## src/rtl/flash_fetch_line_buffer.sv

```systemverilog
// flash_fetch_line_buffer: one-line read buffer that refills from the flash controller FIFO on a miss
module flash_fetch_line_buffer #(
    parameter int CHUNK_DEPTH    = 16,
    parameter int REQ_HOLD       = 3,
    parameter int TIMEOUT_CYCLES = 4096
) (
    input  logic        clk,
    input  logic        rst,
    input  logic        cpu_req,
    input  logic [23:0] cpu_addr,
    output logic [31:0] cpu_rdata,
    output logic        cpu_ready,
    output logic        cpu_err,
    input  logic        invalidate,
    output logic        read_chunk,
    output logic [23:0] address_wp,
    output logic [7:0]  numByte_read_wp,
    output logic        rden,
    input  logic [7:0]  buf_out,
    input  logic        buf_empty,
    input  logic        buf_full
);
    localparam int LB = $clog2(CHUNK_DEPTH);
    typedef enum logic [2:0] {IDLE, REQ, WAIT, DRAIN, FLUSH, RESP} state_t;
    state_t          state;
    logic [7:0]      line [CHUNK_DEPTH];
    logic [23-LB:0]  tag;
    logic            line_valid, inv_pend, pend, err, hit;
    logic [7:0]      hold;
    logic [15:0]     tmo;
    logic [LB:0]     cnt;
    logic            unused;
    assign unused = ^cpu_addr[1:0];
    assign numByte_read_wp = 8'(CHUNK_DEPTH);
    assign hit = line_valid && !invalidate && tag == cpu_addr[23:LB];
    always_ff @(posedge clk)
        if (state == DRAIN && pend) line[cnt[LB-1:0]] <= buf_out;
    always_ff @(posedge clk or negedge rst) begin
        if (!rst) begin
            state      <= IDLE;
            tag        <= '0;
            line_valid <= 1'b0;
            inv_pend   <= 1'b0;
            pend       <= 1'b0;
            err        <= 1'b0;
            hold       <= '0;
            tmo        <= '0;
            cnt        <= '0;
            cpu_rdata  <= '0;
            cpu_ready  <= 1'b0;
            cpu_err    <= 1'b0;
            read_chunk <= 1'b0;
            rden       <= 1'b0;
            address_wp <= '0;
        end else begin
            cpu_ready <= 1'b0;
            cpu_err   <= 1'b0;
            rden      <= 1'b0;
            if (invalidate && (state == REQ || state == WAIT || state == DRAIN)) inv_pend <= 1'b1;
            case (state)
                IDLE: begin
                    if (invalidate) line_valid <= 1'b0;
                    // cpu_req is still high during the ready cycle; ignore it there
                    if (cpu_req && !cpu_ready) begin
                        if (hit) begin
                            state <= RESP;
                            err   <= 1'b0;
                        end else begin
                            state      <= REQ;
                            read_chunk <= 1'b1;
                            hold       <= '0;
                            address_wp <= {cpu_addr[23:LB], {LB{1'b0}}};
                            line_valid <= 1'b0;
                            inv_pend   <= 1'b0;
                            err        <= 1'b0;
                        end
                    end
                end
                REQ: begin
                    hold <= hold + 8'd1;
                    if (hold == 8'(REQ_HOLD - 1)) begin
                        read_chunk <= 1'b0;
                        tmo        <= '0;
                        state      <= WAIT;
                    end
                end
                WAIT: begin
                    tmo <= &tmo ? tmo : tmo + 16'd1;
                    if (buf_full) begin
                        state <= DRAIN;
                        cnt   <= '0;
                        pend  <= 1'b0;
                    end else if (tmo == 16'(TIMEOUT_CYCLES - 1)) state <= FLUSH;
                end
                DRAIN: begin
                    // rden cycle -> byte-valid cycle (stored above) -> next strobe
                    if (rden) pend <= 1'b1;
                    else if (pend) begin
                        pend <= 1'b0;
                        cnt  <= cnt + 1'b1;
                    end else if (cnt[LB]) begin
                        tag        <= address_wp[23:LB];
                        line_valid <= !(inv_pend || invalidate);
                        state      <= RESP;
                    end else if (!buf_empty) rden <= 1'b1;
                end
                FLUSH: begin
                    if (!rden) begin
                        if (!buf_empty) rden <= 1'b1;
                        else begin
                            err        <= 1'b1;
                            line_valid <= 1'b0;
                            state      <= RESP;
                        end
                    end
                end
                RESP: begin
                    cpu_ready <= 1'b1;
                    cpu_err   <= err;
                    cpu_rdata <= {line[{cpu_addr[LB-1:2], 2'd3}], line[{cpu_addr[LB-1:2], 2'd2}],
                                  line[{cpu_addr[LB-1:2], 2'd1}], line[{cpu_addr[LB-1:2], 2'd0}]};
                    state     <= IDLE;
                end
                default: state <= IDLE;
            endcase
        end
    end
endmodule
```

## config.mk

```make
export PLATFORM = ihp-sg13g2
export DESIGN_NAME = flash_fetch_line_buffer
export DESIGN_NICKNAME = d
export VERILOG_FILES = /design/src/rtl/flash_fetch_line_buffer.sv
export SDC_FILE = /design/constraint.sdc
export NUM_CORES = 1
export LEC_CHECK = 0
export BUFFER_PORTS_ARGS = -buffer_cell sg13g2_buf_1
export CAP_MARGIN = 20
export CORE_MARGIN = 25
export CORE_UTILIZATION = 57
export CTS_BUF_LIST = sg13g2_buf_8
export CTS_CLUSTER_DIAMETER = 200
export DETAILED_ROUTE_END_ITERATION = 12
export GPL_TIMING_DRIVEN = 0
export PLACE_DENSITY = 0.85
export REMOVE_ABC_BUFFERS = 1
export SYNTH_ARGS = -nofsm -noshare
export SYNTH_HDL_FRONTEND = slang
export SYNTH_SLANG_ARGS = --single-unit
export TNS_END_PERCENT = 20
```

## constraint.sdc

```tcl
create_clock -name clk -period 1.6 [get_ports clk]
set_input_delay 0.08 -clock clk [delete_from_list [all_inputs] [get_ports clk]]
set_output_delay 0.08 -clock clk [all_outputs]
set_load 0.03 [all_outputs]
```

== Word-level counts from Yosys, hierarchy flattened ==
Memories as Yosys holds them, arrays and structs flattened. A register that Yosys moved wholly into a read port is not among the register bits.
Index checks and enable logic that the tools add are counted.

* Bits of input ports: 38
* Memory bits (writable): 128
* Word-level logic and storage cells: 128
* Memories: 1
* Register bits: 80
* Output and inout bits: 68

{| class="wikitable"
|+ Memory list
! name !! words !! bits a word !! read ports !! clocked after Yosys merged registers in !! wr ports !! line !! source
|-
| line || 16 || 8 || 4 || 4 || 1 || 26 || <nowiki>logic [7:0] line [CHUNK_DEPTH];</nowiki>
|}

* Bitwise gates (word level): 3
* $add $sub $neg: 3
* Multiplexer cells: 55
* Reduce and logical (&&, ||, !) cells: 32
* Equality and inequality tests: 20

{| class="wikitable"
|+ Operator list
! cell !! count
|-
| $mux 16 || 2
|-
| $pmux 16 s2 || 1
|-
| $mux 3 || 10
|-
| $mux 1 || 29
|-
| $eq 20x20->1 || 1
|-
| $ne 2x2->1 const B || 10
|-
| $add 16x1->16 const B || 1
|-
| $eq 16x12->1 const B || 1
|-
| $mux 8 || 2
|-
| $pmux 8 s2 || 1
|-
| $reduce_and 16->1 || 1
|-
| $reduce_and 4->1 || 4
|-
| $mux 5 || 3
|-
| $pmux 3 s5 || 1
|-
| $pmux 5 s2 || 1
|-
| $reduce_and 3->1 || 3
|-
| $add 8x1->8 const B || 1
|-
| $eq 8x2->1 const B || 1
|-
| $pmux 1 s2 || 4
|-
| $reduce_and 8->1 || 1
|-
| $reduce_bool 2->1 || 4
|-
| $logic_not 1->1 || 7
|-
| $eq 3x2->1 const B || 2
|-
| $eq 3x3->1 const B || 2
|-
| 12 further kinds || 20
|}

== Logic depth before layout (Yosys ltp) ==
Gate-level depths: netlist of run 1.

* Depth after elaboration: 8
* Gate-level depth with buffers: 9
* Mapped depth without buffers: 5

== Worst setup path before layout of run 1 ==
OpenSTA, ideal clock, no wires.

* Path kind: register to register
* Start point: reg state[2]
* End point: mem line[6][0]
* Path slack: 0.420 ns
* Data arrival time: 1.058 ns
* Library setup time: 0.122 ns
* Cell stages (with the launch flop): 8
* Clock period less this slack: 1.180 ns
* Cell sequence: dfrbpq_1 buf_8 nand2b_2 nor2_2 nand4_1 nor2_2 buf_4 mux2_1

* Word-level cells in the longest chain between the ends: 4

{| class="wikitable"
|+ RTL lines
! element !! line !! source
|-
| from (decl) || 25 || <nowiki>state_t state;</nowiki>
|-
| from (signal assigned) || 40 || <nowiki>state <= IDLE;</nowiki>
|-
| from (signal assigned) || 66 || <nowiki>state <= RESP;</nowiki>
|-
| from (signal assigned) || 69 || <nowiki>state <= REQ;</nowiki>
|-
| $eq 3x2->1 || 37 || <nowiki>if (state == DRAIN && pend) line[cnt[LB-1:0]] <= buf_out;</nowiki>
|-
| $logic_and 1x1->1 || 37 ||
|-
| $mux 1 || 37 ||
|-
| $mux 1 (not written as such) || 37 ||
|-
| to (decl) || 26 ||
|}

No other way between the ends.

== Worst setup path in the final report of run 1 ==
* Start point: in cpu_addr[18]
* End point: reg address_wp[6]

* Word-level cells in the longest chain between the ends: 4

{| class="wikitable"
|+ RTL lines
! element !! line !! source
|-
| from (decl) || 10 || <nowiki>input logic [23:0] cpu_addr,</nowiki>
|-
| $eq 20x20->1 || 35 || <nowiki>assign hit = line_valid && !invalidate && tag == cpu_addr[23:LB];</nowiki>
|-
| $logic_and 1x1->1 || 35 ||
|-
| $not 1->1 (no source line) || - ||
|-
| $reduce_and 3->1 (no source line) || - ||
|-
| to (signal assigned) || 72 || <nowiki>address_wp <= {cpu_addr[23:LB], {LB{1'b0}}};</nowiki>
|-
| to (decl) || 16 || <nowiki>output logic [23:0] address_wp,</nowiki>
|}

No other way between the ends.
A chain may end at the register's enable or synchronous reset.

==> results of run 1 <==
-- layout by cell type (no fill, tap or decap), types with 4 or more instances in the layout --
cell type / count
nor2_2: 7
buf_8: 51
mux4_1: 32
a21oi_1: 19
nand2_1: 25
and2_1: 5
nand3_1: 11
tielo: 11
and4_1: 7
buf_1: 165
nor3_1: 9
buf_2: 6
tiehi: 129
nor2_1: 38
a22oi_1: 6
mux2_1: 201
buf_4: 4
dlygate4sd3_1: 11
a21o_1: 4
nand4_1: 16
xnor2_1: 23
nand2_2: 6
nand2b_1: 9
o21ai_1: 34
dfrbpq_1: 240
inv_1: 11
nor4_1: 4
-- metrics by stage --
stage	total power, mW	utilization (%)	std cells	hold slack [ns]
2_1_floorplan	13.08	-	874	0.1387
3_3_place_gp	14.04	60.29	965	0.2213
3_5_place_dp	14.20	61.91	1042	0.2242
4_1_cts	17.59	65.82	1104	0.0007784
5_1_grt	18.24	66.31	1111	0.0006039
6_report	17.57	66.31	1111	0.02301
-- final cells by class --
class                   count  area [µm²]
tie cells                 140        1016
fillers                  1462       11650
clock buffers              41       967.1
multi-input cells         482        7401
flip-flops and latches    240       11760
inverters                  12       67.13
repair buffers            196        1725
-- critical path: cells and delay by family --
family	cells	cell delay, ns
buffers and inverters	4	0.85
xor gates and xnor gates	1	0.09
AOI/OAI and AO/OA	1	0.10
muxes	1	0.19
and+or+nand+nor	2	0.46
-- cells in the mapped netlist (6+ instances only) --
master	count
o21ai_1	34
nor3_1	10
nor2_1	41
a22oi_1	6
inv_1	12
nand3_1	11
dfrbpq_1	240
xnor2_1	23
a21oi_1	19
buf_1	53
nand2_1	31
buf_4	18
and4_1	7
buf_2	12
mux2_1	201
mux4_1	32
nand2b_1	10
nand4_1	16
-- registers in the layout, summed over array words and instances, names as in the netlist, 3 cells and up --
signal      count
cnt             5
tmo            16
tag            20
cpu_rdata      32
line          128
hold            8
state           3
address_wp     20
-- layer usage --
metal	vias to the layer above	global-route usage (%)	wire (µm)
Metal2	3188	19.25	18250
Metal3	115	13.45	16080
Metal5	-	0	0
Metal1	3586	-	-
Metal4	0	0.2419	875
-- kinds of logic after synthesis --
family | count (synthesis) | synth area share [%]
flip-flops | 240 | 58.61
AO/OA/AOI/OAI | 65 | 3.119
AND/OR/NAND/NOR | 158 | 7.389
buffers and inverters | 100 | 4.676
other | 2 | 0.07235
XOR/XNOR | 26 | 1.881
multiplexers | 233 | 24.26
-- report_power, final --
| group | switching, mW | total, mW | internal, mW |
|---|---|---|---|
| Combinational | 1.77 | 3.28 | 1.51 |
| Sequential | 0.655 | 10.9 | 10.3 |
| Clock | 1.47 | 3.36 | 1.89 |
| Total | 3.90 | 17.6 | 13.7 |
-- how the worst max path moves through the flow --
stage | startpoint | end | slack (ns) | cells after the start
3_3_place_gp | rst | cpu_rdata[13]$_DFFE_PN0P_ | -1.44 | 1
6_report | cpu_addr[18] | address_wp[6]$_DFFE_PN0P_ | -0.01 | 9
2_1_floorplan | state[2]$_DFFE_PN0P_ | cpu_rdata[0]$_DFFE_PN0P_ | -0.26 | 2
5_1_grt | tag[14]$_DFFE_PN0P_ | hold[1]$_DFFE_PN0P_ | -0.06 | 7
4_1_cts | state[2]$_DFFE_PN0P_ | line[10][7]$_DFFE_PP_ | 0.01 | 7
3_5_place_dp | state[2]$_DFFE_PN0P_ | line[13][4]$_DFFE_PP_ | -0.37 | 7
-- what timing repair did --
action,4_1_cts,5_1_grt
endpoints found under the hold margin,7,4
setup buffers,14,3
pin swaps,9,5
endpoints found under the setup margin,157,122
gates resized for setup,13,9
hold buffers,7,4
==> flow_summary.yaml, run 1 <==
yosys:
  ys_warn_count: 1
  ys_ff_latch: 240
  ys_types: 37
  synth_top_cell_area_share_pct: 58.61
  netlist_instances: 824
  avgSynthCellArea_um2: 24.35
  ys_seq_area_share_pct: 58.61
  yosysTopAreaCell: "dfrbpq_1"
  synthesis.area_mm2: 0.02006
  yosys-top-cells-area: "dfrbpq_1 (59%), mux2_1 (18%), mux4_1 (6.1%)"
  yosys_most_used_dff: "dfrbpq_1"
status:
  violations: "setup timing"
  status: "finished with violations"
power:
  p_per_area_mw_per_mm2: 766.1
  vdd_drop_max_v: 0.009882
  leakage_nw: 893.1
detailed_routing:
  firstDrtPassIters: 4
  ant_nets: 0
  postRouteWirelength_um: 35200
  drc: 0
  vias: 6889
  wl_per_cell_um: 31.69
  drtIter0Drc: 331
  viasPerCell: 6.201
place:
  place_hpwl_um: 25980
  detailedPlace.worstSlack_ns: -0.3706
  dpl_cell_area_mm2: 0.02141
  gp_congestion: 0.5352
  portBuffers: 91
global_routing:
  overflow: 0
  grt_max_degree: 9
  grt_pass1_vias: 7503
  grtUsageTotal_pct: 8.086
  antenna_found_initial: 0
  grt_pass1_wl_um: 54040
critical_path:
  r2r_cells: 7
  crit_arrival_ns: 1.77
  end_kind: "register"
  required_ns: 1.75
  worstSetupStartpointType: "input port"
  worstSetupPathType: "in2reg"
  r2r_end: "address_wp[6]$_DFFE_PN0P_"
  critical_path.reg2reg.startpoint: "tag[14]$_DFFE_PN0P_"
  path_cells: "dlygate4sd3_1 > buf_1 > xnor2_1 > nand4_1 > nor3_2 > a21oi_2 > buf_1 > buf_1 > mux2_1"
  cp_max_fo: 8
  max_stage_delay_ns: 0.36
  rrSetupSlack_ns: 0.01
  cpMaxStageDelayCell: "dlygate4sd3_1"
  crit_top_cell: "buf_1"
clocking:
  cts_tree: "built"
  clock_latency_ns: 0.28
  clk_pin_slew_ns: 0.03
  numCtsBuffers: 39
  htree_levels: 3
  clockBufferDepth: 3
  clock-sinks: 240
  clockRootBuffer: "buf_8"
timing:
  max_freq_ghz: 0.6201
  period_share_pct: 100.8
  finalSetupViolCount: 2
  maxSlewHeadroom_pct: 82.08
  period_needed_ns: 1.613
  timing.final.hold_violations: 0
  tightest_slew_ns: 0.4493
  slew_violations: 0
  worst_slack_ns: -0.01260
  final.setup.tns_ns: -0.01723
  fin_skew_ns: 0.009441
  drv_fanout: 0
finish:
  finalNetCount: 1149
  layout-drive-gt1-share_pct: 7.831
  design_area_mm2: 0.02293
  syn_to_final_growth_pct: 14.32
  insertedDiodeCount: 0
run:
  max-cap-violations: 0
floorplan:
  start_util_pct: 58.01
  fp.dieW_um: 237.6
  num_tap_cells: 0
  core_area_mm2: 0.03458
  boundaryPins: 106
  die_h_um: 237.6
  die-area_mm2: 0.05646
  rows: 49
worst_hold_path:
  hold_end: "address_wp[23]$_DFFE_PN0P_"
  min-delay-path-class: "in2reg"
  worstHoldPathCells: 2
  hp-start: "cpu_addr[23]"
Note: power is estimated with default switching activity, not from simulation.
==> run 2, diff against run 1 <==
- clock period: 1.6 -> 1.62 ns (I/O delays scaled with it)
==> flow_summary.yaml, run 2 (synthesized netlist as in run 1, its figures left out) <==
floorplan:
  start_util_pct: 58.01
  num_tap_cells: 0
  die-area_mm2: 0.05646
  boundaryPins: 106
  rows: 49
  core_area_mm2: 0.03458
  die_h_um: 237.6
  fp.dieW_um: 237.6
timing:
  finalSetupViolCount: 0
  fin_skew_ns: 0.01299
  timing.final.hold_violations: 0
  max_freq_ghz: 0.6335
  rsz0062_at_grt: "yes"
  slew_violations: 0
  drv_fanout: 0
  maxSlewHeadroom_pct: 82.25
  period_share_pct: 97.45
  worst_slack_ns: 0.04135
  hold_slack_ns: 0.02690
  period_needed_ns: 1.579
  tightest_slew_ns: 0.4451
place:
  detailedPlace.worstSlack_ns: -0.3506
  gp_congestion: 0.5352
  place_hpwl_um: 25980
  dpl.cell_count: 1042
  dpl_cell_area_mm2: 0.02141
  portBuffers: 91
detailed_routing:
  drc: 0
  drtIter0Drc: 317
  vias: 6890
  ant_nets: 0
  wirelength_metal2_um: 18080
  postRouteWirelength_um: 35050
  wl_metal4_um: 870
  wl_per_cell_um: 31.69
  firstDrtPassIters: 4
  wl_metal3_um: 16000
  viasPerCell: 6.230
critical_path:
  worstSetupStartpointType: "register"
  cpMaxStageDelayCell: "nand3b_1"
  end_kind: "register"
  cp_max_fo: 8
  max_stage_delay_ns: 0.35
  path_cells: "buf_8 > buf_16 > nand3b_1 > nor4_2 > buf_2 > buf_4 > and4_1 > a21oi_1 > o21ai_1"
  required_ns: 1.76
  crit_arrival_ns: 1.72
  worstSetupPathType: "reg2reg"
global_routing:
  grt_max_degree: 9
  grt_pass1_vias: 7457
  antenna_found_initial: 0
  overflow: 0
  grtUsageTotal_pct: 8.048
  grt_pass1_wl_um: 53730
finish:
  syn_to_final_growth_pct: 14.17
  largest_reg_flops: 128
  layout_common_cells: "dfrbpq_1 (240), mux2_1 (201), buf_1 (160)"
  insertedDiodeCount: 0
  fin_cells: 1106
  layout_commonest_cell: "dfrbpq_1"
  fin_util_pct: 66.23
  design_area_mm2: 0.02291
  nFillCells: 1454
  finalNetCount: 1144
  layout-drive-gt1-share_pct: 7.776
power:
  p_per_area_mw_per_mm2: 757.9
  leakage_nw: 896.7
  vdd_drop_max_v: 0.009824
worst_hold_path:
  min-delay-path-class: "in2reg"
clocking:
  clock_latency_ns: 0.28
  numCtsBuffers: 39
  clockRootBuffer: "buf_8"
  clock-sinks: 240
  cts_tree: "built"
  htree_levels: 3
  clockBufferDepth: 3
  clk_pin_slew_ns: 0.03
status:
  status: "finished, final reports clean"
run:
  max-cap-violations: 0
[run 2: timing repair]
action / in CTS / in global routing
resized for setup: 14 / 14
hold buffers: 7 / 4
endpoints found under the hold margin: 7 / 4
setup endpoints to repair: 156 / 167
setup buffers: 3 / 9
pin swaps: 3 / 9
[run 2: stage by stage]
step / setup TNS, ns / total power [mW]
global route: -1.151 / 18.03
floorplan: -11.30 / 12.92
CTS: -5.804 / 17.35
global placement: -215.24 / 13.87
finish: 0 / 17.36
detailed placement: -28.21 / 14.02
[run 2: final cells by class]
cell class	count	area, µm²	share of cell area [%]
Sequential cell	240	11760	51.33
Multi-Input combinational cell	482	7395	32.29
Timing Repair Buffer	191	1702	7.430
Tie cell	140	1016	4.436
Clock buffer	41	967.1	4.222
Inverter	12	67.13	0.2931
[run 2: worst paths after layout]
kind	from	to	slack, ns	cells past startpoint
max in group asynchronous	rst	tag[7]$_DFFE_PN0P_	0.61	5
hold / removal	cpu_addr[23]	address_wp[23]$_DFFE_PN0P_	0.03	2
min in group asynchronous	rst	tmo[8]$_DFFE_PN0P_	0.38	3
hold reg to reg	err$_DFFE_PN0P_	cpu_err$_DFF_PN0_	0.29	1
setup reg to reg	state[2]$_DFFE_PN0P_	line_valid$_DFFE_PN0P_	0.04	9
setup / recovery	state[2]$_DFFE_PN0P_	line_valid$_DFFE_PN0P_	0.04	9
[run 2: critical path: cells and delay by family, from the launching register on]
family | cells | cell delay [ns]
AND/OR/NAND/NOR | 3 | 0.69
flip-flops | 1 | 0.18
buffers and inverters | 4 | 0.50
AO/OA/AOI/OAI | 2 | 0.08
[run 2: power breakdown]
group | total, mW | switching, mW | internal [mW]
Sequential | 10.8 | 0.646 | 10.1
Combinational | 3.26 | 1.75 | 1.51
Clock | 3.31 | 1.45 | 1.87
[run 2: per-layer routing]
metal / up-vias / GRT usage [%] / share of wire [%]
Metal1: 3578 / - / -
Metal2: 3192 / 19.10 / 52
Metal3: 113 / 13.42 / 46
Metal4: 7 / 0.2495 / 2.5
Metal5: - / 0 / 0.30
==> run 3, diff against run 2 <==
- CORE_MARGIN: 25 -> 18
==> flow_summary.yaml, run 3 (synthesized netlist as in run 1, its figures left out) <==
clocking:
  numCtsBuffers: 39
  cts_tree: "built"
  clock_latency_ns: 0.27
  htree_levels: 3
  clockRootBuffer: "buf_8"
  clk_pin_slew_ns: 0.03
  clockBufferDepth: 3
  clock-sinks: 240
place:
  dpl_cell_area_mm2: 0.02137
  portBuffers: 91
  place_hpwl_um: 24860
  gp_congestion: 0.5127
timing:
  final.setup.tns_ns: 0
  max_freq_ghz: 0.6324
  drv_fanout: 0
  maxSlewHeadroom_pct: 82.30
  fin_skew_ns: 0.01016
  finalSetupViolCount: 0
  period_share_pct: 97.61
  slew_violations: 0
  period_needed_ns: 1.581
  hold_slack_ns: 0.02174
  timing.final.hold_violations: 0
  tightest_slew_ns: 0.4437
  rsz0062_at_grt: "yes"
detailed_routing:
  wl_per_cell_um: 30.93
  viasPerCell: 6.247
  drc: 0
  vias: 6815
  firstDrtPassIters: 4
  postRouteWirelength_um: 33740
  ant_nets: 0
  drtIter0Drc: 337
finish:
  layout_common_cells: "dfrbpq_1 (240), mux2_1 (201), buf_1 (153)"
  largest_reg_flops: 128
  finalNetCount: 1129
  insertedDiodeCount: 0
  layout-drive-gt1-share_pct: 7.883
  syn_to_final_growth_pct: 13.11
  layout_commonest_cell: "dfrbpq_1"
  design_area_mm2: 0.02269
global_routing:
  grtUsageTotal_pct: 8.815
  grt_pass1_vias: 7334
  grt_pass1_wl_um: 52240
  grt_max_degree: 9
  overflow: 0
  antenna_found_initial: 0
floorplan:
  fp.dieW_um: 223.6
  start_util_pct: 57.86
  die-area_mm2: 0.05000
  rows: 49
  die_h_um: 223.6
  boundaryPins: 106
  num_tap_cells: 0
  core_area_mm2: 0.03467
critical_path:
  cp_max_fo: 8
  crit_arrival_ns: 1.73
  endpoint: "line[4][1]$_DFFE_PP_"
  worstSetupPathType: "reg2reg"
  r2r_end: "line[4][1]$_DFFE_PP_"
  r2r_cells: 7
  end_kind: "register"
  required_ns: 1.77
  rrSetupSlack_ns: 0.04
  worstSetupStartpointType: "register"
  critical_path.reg2reg.startpoint: "state[2]$_DFFE_PN0P_"
  crit_start: "state[2]$_DFFE_PN0P_"
power:
  leakage_nw: 900.1
  p_per_area_mw_per_mm2: 763.6
  vdd_drop_max_v: 0.009420
worst_hold_path:
  min-delay-path-class: "in2reg"
run:
  max-cap-violations: 0
status:
  status: "finished, final reports clean"
run 3: metal layers:
metal   up-vias  global-route usage [%]  routed length [µm]  share of wire [%]
Metal5        -                       0                   0                  0
Metal3       91                   14.59               15440                 46
Metal1     3534                       -                   -                  -
Metal2     3190                   21.40               17680                 52
Metal4        0                       0                 625                1.9
run 3: area by class of cell:
| class | count | area (µm²) |
|---|---|---|
| sequential | 240 | 11760 |
| timing repair buffer | 176 | 1490 |
| multi-input combinational | 482 | 7395 |
| clock buffer | 41 | 967.1 |
| inverter | 12 | 67.13 |
| tie | 140 | 1016 |
| fill | 1540 | 11980 |
run 3: where the power goes:
| group | internal, mW | switching, mW |
|---|---|---|
| clock network | 1.87 | 1.47 |
| registers | 10.1 | 0.635 |
| logic | 1.51 | 1.71 |
| total | 13.5 | 3.81 |
run 3: critical path: stages (launching register included):
cell	delay, ns
dfrbpq_1	0.18
buf_8	0.09
buf_16	0.08
nor2b_2	0.10
nand3_1	0.27
nor3_2	0.27
nand2_2	0.28
mux2_1	0.19
run 3: worst min-delay path by stage:
| stage | to | slack [ns] | startpoint | depth (start not counted) |
|---|---|---|---|---|
| global route | address_wp[15]$_DFFE_PN0P_ | 0.002 | cpu_addr[15] | 2 |
| CTS | address_wp[8]$_DFFE_PN0P_ | 0.002 | cpu_addr[8] | 2 |
| finish | address_wp[20]$_DFFE_PN0P_ | 0.02 | cpu_addr[20] | 2 |
| floorplan | rden$_DFF_PN0_ | 0.14 | buf_empty | 1 |
| global placement | rden$_DFF_PN0_ | 0.22 | buf_empty | 2 |
| detailed placement | rden$_DFF_PN0_ | 0.23 | buf_empty | 2 |
run 3: timing repair:
action / 4_1_cts / 5_1_grt
resized for setup: 15 / 16
endpoints found under the setup margin: 165 / 143
pin swaps: 7 / 9
endpoints found under the hold margin: 2 / 1
hold buffers: 2 / 1
setup buffers: 6 / 4
run 3: stage by stage:
stage                     setup slack (ns)  power [mW]  instances  util [%]
after detailed placement           -0.4102       13.96       1037     61.64
after global routing              -0.07816       17.94       1091     65.45
after global placement              -1.479       13.84        965     60.14
after CTS                          -0.1908       17.29       1086     64.89
after floorplan                    -0.2434       12.92        874         -
final                              0.03870       17.33       1091     65.45
